===== src/rtl/alu_issue_seq_pkg.sv =====
// Shared definitions for the ALU issue sequencer and its funct decoder.
// Holds the ALU op-select encoding (shared with the ALU), the MIPS R-type
// funct codes that map onto it, and the sequencer FSM state encoding.
package alu_issue_seq_pkg;

  // ALU op-select encoding, shared with the ALU
  localparam logic [2:0] OP_AND = 3'd0;
  localparam logic [2:0] OP_OR  = 3'd1;
  localparam logic [2:0] OP_ADD = 3'd2;
  localparam logic [2:0] OP_SUB = 3'd3;
  localparam logic [2:0] OP_NOR = 3'd4;
  localparam logic [2:0] OP_SLT = 3'd5;

  // MIPS R-type funct codes
  localparam logic [5:0] FUNCT_ADD = 6'h20;
  localparam logic [5:0] FUNCT_SUB = 6'h22;
  localparam logic [5:0] FUNCT_AND = 6'h24;
  localparam logic [5:0] FUNCT_OR  = 6'h25;
  localparam logic [5:0] FUNCT_NOR = 6'h27;
  localparam logic [5:0] FUNCT_SLT = 6'h2A;

  typedef enum logic [1:0] {
    StIdle = 2'd0,
    StExec = 2'd1,
    StResp = 2'd2
  } state_e;

endpackage


===== src/rtl/alu_funct_decode.sv =====
// Combinational MIPS funct -> ALU op-select decoder.
// Ports:
//   funct   in  6  MIPS R-type funct code
//   op      out 3  ALU op select (OP_AND when illegal)
//   illegal out 1  funct is not a supported ALU operation
module alu_funct_decode
  import alu_issue_seq_pkg::*;
(
  input  logic [5:0] funct,
  output logic [2:0] op,
  output logic       illegal
);

  always_comb begin
    op      = OP_AND;
    illegal = 1'b0;
    case (funct)
      FUNCT_AND: op = OP_AND;
      FUNCT_OR:  op = OP_OR;
      FUNCT_ADD: op = OP_ADD;
      FUNCT_SUB: op = OP_SUB;
      FUNCT_NOR: op = OP_NOR;
      FUNCT_SLT: op = OP_SLT;
      default:   illegal = 1'b1;
    endcase
  end

endmodule


===== src/rtl/alu_issue_seq.sv =====
// Sequencing front end for the external combinational ALU.
// Accepts a funct/operand request, drives the ALU from registers, captures the
// ALU result one cycle later and returns it over a valid/ready response port.
// Ports:
//   clk, rst              clock, synchronous active-high reset
//   req_valid/req_ready   request handshake; req_funct, req_a, req_b payload
//   rsp_valid/rsp_ready   response handshake; rsp_data, rsp_zero, rsp_err payload
//   alu_a, alu_b, alu_op  registered ALU inputs
//   alu_s, alu_z          ALU result and zero flag
//   op_count              count of non-error responses delivered (wraps)
module alu_issue_seq
  import alu_issue_seq_pkg::*;
#(
  parameter int unsigned WIDTH = 32,
  parameter int unsigned CNT_W = 16
) (
  input  logic             clk,
  input  logic             rst,
  input  logic             req_valid,
  output logic             req_ready,
  input  logic [5:0]       req_funct,
  input  logic [WIDTH-1:0] req_a,
  input  logic [WIDTH-1:0] req_b,
  output logic             rsp_valid,
  input  logic             rsp_ready,
  output logic [WIDTH-1:0] rsp_data,
  output logic             rsp_zero,
  output logic             rsp_err,
  output logic [WIDTH-1:0] alu_a,
  output logic [WIDTH-1:0] alu_b,
  output logic [2:0]       alu_op,
  input  logic [WIDTH-1:0] alu_s,
  input  logic             alu_z,
  output logic [CNT_W-1:0] op_count
);

  state_e           state_q, state_d;
  logic [WIDTH-1:0] alu_a_q, alu_a_d, alu_b_q, alu_b_d;
  logic [2:0]       alu_op_q, alu_op_d;
  logic [WIDTH-1:0] rsp_data_q, rsp_data_d;
  logic             rsp_zero_q, rsp_zero_d;
  logic             rsp_err_q, rsp_err_d;
  logic [CNT_W-1:0] op_count_q, op_count_d;

  logic [2:0] dec_op;
  logic       dec_illegal;

  alu_funct_decode u_decode (
    .funct   (req_funct),
    .op      (dec_op),
    .illegal (dec_illegal)
  );

  always_comb begin
    state_d    = state_q;
    alu_a_d    = alu_a_q;
    alu_b_d    = alu_b_q;
    alu_op_d   = alu_op_q;
    rsp_data_d = rsp_data_q;
    rsp_zero_d = rsp_zero_q;
    rsp_err_d  = rsp_err_q;
    op_count_d = op_count_q;
    req_ready  = 1'b0;
    rsp_valid  = 1'b0;

    unique case (state_q)
      StIdle: begin
        req_ready = 1'b1;
        if (req_valid) begin
          if (dec_illegal) begin
            // Errors skip the ALU entirely; its inputs keep their last values
            rsp_data_d = '0;
            rsp_zero_d = 1'b0;
            rsp_err_d  = 1'b1;
            state_d    = StResp;
          end else begin
            alu_a_d  = req_a;
            alu_b_d  = req_b;
            alu_op_d = dec_op;
            state_d  = StExec;
          end
        end
      end
      StExec: begin
        rsp_data_d = alu_s;
        rsp_zero_d = alu_z;
        rsp_err_d  = 1'b0;
        state_d    = StResp;
      end
      StResp: begin
        rsp_valid = 1'b1;
        if (rsp_ready) begin
          state_d = StIdle;
          if (!rsp_err_q) op_count_d = op_count_q + CNT_W'(1);
        end
      end
      default: state_d = StIdle;
    endcase
  end

  always_ff @(posedge clk) begin
    if (rst) begin
      state_q    <= StIdle;
      alu_a_q    <= '0;
      alu_b_q    <= '0;
      alu_op_q   <= '0;
      rsp_data_q <= '0;
      rsp_zero_q <= 1'b0;
      rsp_err_q  <= 1'b0;
      op_count_q <= '0;
    end else begin
      state_q    <= state_d;
      alu_a_q    <= alu_a_d;
      alu_b_q    <= alu_b_d;
      alu_op_q   <= alu_op_d;
      rsp_data_q <= rsp_data_d;
      rsp_zero_q <= rsp_zero_d;
      rsp_err_q  <= rsp_err_d;
      op_count_q <= op_count_d;
    end
  end

  assign alu_a    = alu_a_q;
  assign alu_b    = alu_b_q;
  assign alu_op   = alu_op_q;
  assign rsp_data = rsp_data_q;
  assign rsp_zero = rsp_zero_q;
  assign rsp_err  = rsp_err_q;
  assign op_count = op_count_q;

endmodule


===== config.mk =====
export PLATFORM = ihp-sg13g2
export DESIGN_NAME = alu_issue_seq
export DESIGN_NICKNAME = d
export VERILOG_FILES = /design/src/rtl/alu_issue_seq_pkg.sv /design/src/rtl/alu_funct_decode.sv /design/src/rtl/alu_issue_seq.sv
export SDC_FILE = /design/constraint.sdc
export NUM_CORES = 1
export LEC_CHECK = 0
export ABC_AREA = 1
export BUFFER_PORTS_ARGS = -buffer_cell sg13g2_buf_2
export CAP_MARGIN = 30
export CELL_PAD_IN_SITES_DETAIL_PLACEMENT = 0
export CELL_PAD_IN_SITES_GLOBAL_PLACEMENT = 1
export CORE_MARGIN = 20
export CORE_UTILIZATION = 41
export CTS_CLUSTER_SIZE = 4
export DETAILED_ROUTE_END_ITERATION = 12
export HOLD_SLACK_MARGIN = 0.03
export PLACE_DENSITY_LB_ADDON = 0.1
export SYNTH_ARGS = -nofsm -noshare
export SYNTH_HDL_FRONTEND = slang
export SYNTH_SLANG_ARGS = --single-unit

===== constraint.sdc =====
create_clock -name clk -period 2.9 [get_ports clk]
set_input_delay 0.145 -clock clk [delete_from_list [all_inputs] [get_ports clk]]
set_output_delay 0.145 -clock clk [all_outputs]
set_load 0.02 [all_outputs]

# Word-level counts from Yosys, hierarchy flattened
# Cells that the tools add are included.
op_classes:
  add_sub_neg: 1
  eq_ne: 11
  mux: 16
  bitwise: 1
  reduce_logical: 7
ops:
  columns: ["cell", "count"]
  rows:
  - ["$mux 32", 2]
  - ["$pmux 32 s2", 1]
  - ["$eq 6x6->1 const B", 6]
  - ["$add 16x1->16 const B", 1]
  - ["$pmux 3 s5", 1]
  - ["$reduce_and 3->1", 3]
  - ["$mux 1", 6]
  - ["$mux 2", 3]
  - ["$ne 2x2->1 const B", 3]
  - ["$pmux 2 s3", 1]
  - ["$reduce_or 6->1", 1]
  - ["$pmux 1 s2", 2]
  - ["$eq 2x1->1 const B", 1]
  - ["$eq 2x2->1 const B", 1]
  - ["$logic_not 2->1", 1]
  - ["$reduce_and 2->1", 1]
  - ["$reduce_bool 2->1", 1]
  - ["$not 1->1", 1]
word_totals:
  register_bits: 119
  inputBits: 107
  out_inout_bits: 119
  word_cells: 44

# Longest topological paths before layout
depth:
  word_depth: 5
  mapped_depth: 12
  mapped_depth_nobuf: 11

# Hierarchy
# From an unflattened synthesis, not the netlist that was laid out.
unflattened:
  hier_cells: 563
  area_unflattened_um2: 9320.6
by_module_without_submodules:
  columns: ["mod", "n_inst", "cells_each", "area_per_inst_um2", "seq_area_each_um2"]
  rows:
  - ["alu_issue_seq", 1, 539, 9128.2, 5829.7]
  - ["alu_funct_decode", 1, 24, 192.3, 0.0]

# Least setup slack after synthesis
# OpenSTA, ideal clock, no wires.
synth_path:
  path_kind: "register to register"
  startpoint: "register op_count_q[1], in the netlist op_count[1]"
  endpoint: "register op_count_q[15], in the netlist op_count[15]"
  setup_time_ns: 0.120
  arrival_time_ns: 1.248
  required_ns: 2.780
  setup_slack_ns: 1.533
  stages_incl_launch_ff: 10
  path_buffers: 0
  period_less_slack_ns: 1.367
  path_cell_list: "dfrbpq_1 nand2_1 nor2_1 nand3_1 nor3_2 nand4_1 nor3_2 nand3_1 nand2b_1 nor2b_2"
synth_between:
  elab_chain_cells: 1
synth_lines:
  columns: ["element", "line", "rtl"]
  rows:
  - ["start, declared", "alu_issue_seq.sv:43", "logic [CNT_W-1:0] op_count_q, op_count_d;"]
  - ["start signal, assigned", "alu_issue_seq.sv:119", "op_count_q <= op_count_d;"]
  - ["$add 16x1->16", "alu_issue_seq.sv:94", "if (!rsp_err_q) op_count_d = op_count_q + CNT_W'(1);"]
# Every way passes these cells.
# A chain may end at the register's enable or synchronous reset.

# Final worst setup path
layout_path:
  startpoint: "input req_funct[4]"
  endpoint: "register rsp_data_q[14], in the netlist rsp_data[14]"
layout_between:
  elab_chain_cells: 4
  elab_cells_between_ends: 9
  classes_between: "eq/ne (7); reduce/logical (2)"
layout_lines:
  columns: ["element", "line", "rtl"]
  rows:
  - ["start, declared", "alu_issue_seq.sv:21", "input logic [5:0] req_funct,"]
  - ["$eq 6x6->1", "alu_funct_decode.sv:17", "case (funct)"]
  - ["$reduce_or 6->1 (no source line) (*)", null, null]
  - ["$ne 2x2->1 (no source line) (*)", null, null]
  - ["$reduce_and 3->1 (no source line) (*)", null, null]
  - ["end signal, assigned", "alu_issue_seq.sv:116", "rsp_data_q <= rsp_data_d;"]
  - ["end, declared", "alu_issue_seq.sv:40", "logic [WIDTH-1:0] rsp_data_q, rsp_data_d;"]
# Mark *: on every way between the ends. The rest lies on a longest branch, timed or not.

==> flow_results.org <==
** Detailed routing
- DR WL/cell :: 23.5 um
- In the routed design, unresolved DRC markers number 0.
- Once detail routing completed, the nets flagged for antenna violations numbered 0.
- Using the TritonRoute via totals, the vias-per-cell ratio works out to 4.89.
- Final routed wirelength across all metal layers :: 24.3 mm
- In this run, the number of DRC markers left after iteration 0 of detailed routing was 231.
- The first detailed-routing pass took 4 iterations.
- Total vias in the final route :: 5,069

** Global routing
- Tot GR Track Use :: 9.14%
- The number of antenna violations at the first check in global routing came to 0.
- Entering global routing, the biggest net connects 17 pins.
- Global route total overflow :: 0
- The number of global-route vias before repair is 5,259.
- The first global-routing pass estimated 36.7 mm of wire.

** STA
- Count of endpoints failing setup in the final report :: 0
- Fin Clk Skew :: 4.17 ps
- Total Neg Setup Slack :: 0 ps
- In the finished design, the share of the clock period the worst path needs comes to 66.5%.
- Across all setup checks in the final design, the least slack found is 971 ps.
- Max-slew violations :: 0
- Timing would allow up to 0.518 GHz.
- For the pin with the worst max-slew slack, the measured transition is 323 ps.
- Measured against its own limit, the worst slew margin works out to 87.1%.
- The number of max-fanout violations in the final report was 1.
- The final-report hold violation count was 0.
- The worst path needs 1930 ps of the cycle, external delays included.
- Unrepaired setup endpoints after global routing :: false

** Critical path
- Biggest fanout along the worst timing path :: 8
- Worst Setup Start Kind :: primary input
- Required time of the critical path :: 3150 ps
- Arrival time at the worst endpoint :: 2180 ps
- Worst Setup Path Type :: primary input to flop
- The setup check on the worst reg-to-reg path leaves a slack of 1130 ps.
- The worst setup path is captured at a flop.

** Cells and area
- From synthesis to final layout, the design area changed by 68.8%.
- Inserted Diodes :: 0
- Number of nets in the layout :: 1,136
- # fillers :: 978
- Share of final-layout standard cells stronger than drive strength 1 :: 27.3%
- Leaving out fill and tap cells, the most frequent cell in the layout is buf_2.
- Commonest cells after routing, fill and taps aside :: buf_2, dfrbpq_1, tiehi, dlygate4sd3_1, inv_1

** Flow run
- Across the run, the number of max-cap violations was 0.

** Power and ir drop
- Clock share of power :: 47.0%
- IR drop worst, VDD :: 6.88 mV
- Comb pwr share :: 5.8%
- Summed over all nets, the switching power comes to 0.000783 W.
- In this run the power density over the cells is 317 mW/mm2.
- The share of total power dissipated in sequential elements is 47.1%.
- The design draws 0.00484 W.
- Cell internal power was estimated by the tool at 0.00406 W.
- Leakage component of the power :: 506 nW
- Net switching is 16.2% of the power.

** Clock tree
- Post_cts resized :: 0
- Buffers inserted during clock tree synthesis total 49.
- Cell at the root of the clock tree :: buf_8
- CTS Sinks :: 119
- Worst-skew pair later-pin latency :: 370 ps
- Count of buffers added by post-CTS timing repair for setup :: 0
- Clock tree from TritonCTS :: built
- The clock passes through at most 3 buffers.
- Max H-tree Level :: 5
- Clk pin slew, worst setup/hold paths :: 20 ps

** Synthesis
- Proportion of synthesized chip area in sequential cells :: 64.4%
- Cells after Synth :: 517
- Yosys warnings :: 1
- Most frequently used flop master after synthesis :: dfrbpq_1
- Summing every instance area after synthesis gives 0.00905 mm2.
- Number of library cell types mapped by synthesis :: 20
- Mean post-synth cell area :: 17.5 um2
- Number of synthesized register bits :: 119

** Placed design
- At the placement stage, the worst setup path has a slack of 1060 ps.
- The count of buffers added on input and output ports is 225.
- At the end of routability-driven placement, the weighted congestion stood at 0.595.
- Detailed-placement wirelength estimate :: 18.2 mm

** Floorplan
- Die Y :: 189 um
- The floorplan step defined a core boundary enclosing 0.0213 mm2.
- Horizontal extent of the die :: 189 um
- The design received a total of 0 well taps at floorplan.
- Number of placement rows :: 38
- Starting Density :: 42.5%
- Area of the die :: 0.0356 mm2
- Pin placement for this block handled 226 I/O pins.

** Min path
- The min-delay analysis places its worst path in the category primary input to flop.

** Run status
- Result of the run :: complete, but fails checks
- The checks that failed: max-fanout violations.
[final cells by class]
class	instances	area, um2	share of cell area, %
tie cells	119	864	5.65
clock inverters	9	49.0	0.321
inverters	84	463	3.03
flip-flops and latches	119	5830	38.2
clock buffers	49	1500	9.84
repair buffers	377	4070	26.6
multi-input cells	279	2500	16.4
[timing repair]
action	in CTS	in global routing
hold buffers	102	0
hold endpoints to repair	100	0
setup endpoints to repair	0	0
[cell families (layout without fill, tap and decap cells)]
family / after synthesis / after routing / share of synthesized area [%]
flip-flops: 119 / 119 / 64.4
buffers and inverters: 118 / 519 / 7.88
AND/OR/NAND/NOR: 105 / 105 / 9.52
AO/OA/AOI/OAI: 174 / 174 / 18.1
other: 1 / 119 / 0.0802
[metal layers]
layer	share of wire, %	GRT usage (%)	wire [um]	vias to the layer above
Metal5	0.045	0	11	-
Metal4	1.5	0	353	2
Metal3	43	14.1	10500	73
Metal2	55	23.5	13400	2268
Metal1	-	-	-	2726
[power groups by stage]
stage | registers, W | clock network (W) | logic [W]
2_1_floorplan | 0.00231 | 0 | 0.0000757
3_3_place_gp | 0.00230 | 0 | 0.000191
3_5_place_dp | 0.00230 | 0 | 0.000194
4_1_cts | 0.00228 | 0.00230 | 0.000279
5_1_grt | 0.00228 | 0.00239 | 0.000308
6_report | 0.00228 | 0.00228 | 0.000283
[final timing paths]
kind / to / cells past startpoint / from
worst max-delay path: rsp_data[14] / 14 / req_funct[4]
worst min-delay path: alu_op[0] / 4 / req_funct[1]
worst max register to register: rsp_data[14] / 8 / state_q[1]
worst min register to register: rsp_data[8] / 2 / rsp_data[8]
[per-stage QoR]
stage	util (%)	std cells	instance area, um2	hold WS (ps)
after floorplan	-	635	9910	244
after global placement	56.6	876	12100	299
after detailed placement	56.6	876	12100	302
after CTS	71.7	1036	15300	57.2
after global routing	71.7	1036	15300	86.4
final	71.7	1036	15300	58.0
[critical path: stages]
cell and delay, ps:
dlygate4sd3_1 360, buf_2 80, nor2_1 90, inv_1 60, nor2b_1 90, o21ai_1 80, nand3_1 60, nand2_1 90
nand2_1 190, buf_1 220, buf_1 200, a22oi_1 80, nor2_1 60, dlygate4sd3_1 370
[sequential cells by signal (all words and copies together), names as in the netlist]
| name | count |
|---|---|
| rsp_err | 1 |
| op_count | 16 |
| alu_op | 3 |
| alu_a | 32 |
| alu_b | 32 |
| state_q | 2 |
| rsp_data | 32 |
| rsp_zero | 1 |
[synthesized netlist by cell type, types with 3 or more instances]
master,number,area [um2]
buf_1,32,232
o21ai_1,70,635
nand2_1,10,72.6
nand2_2,3,32.7
dfrbpq_1,119,5830
a22oi_1,34,369
a21oi_1,70,635
nor2b_1,4,36.3
nor3_1,16,145
nand3_1,6,54.4
nor2_1,57,414
inv_1,83,452
Power figures use the tool's default switching activity.
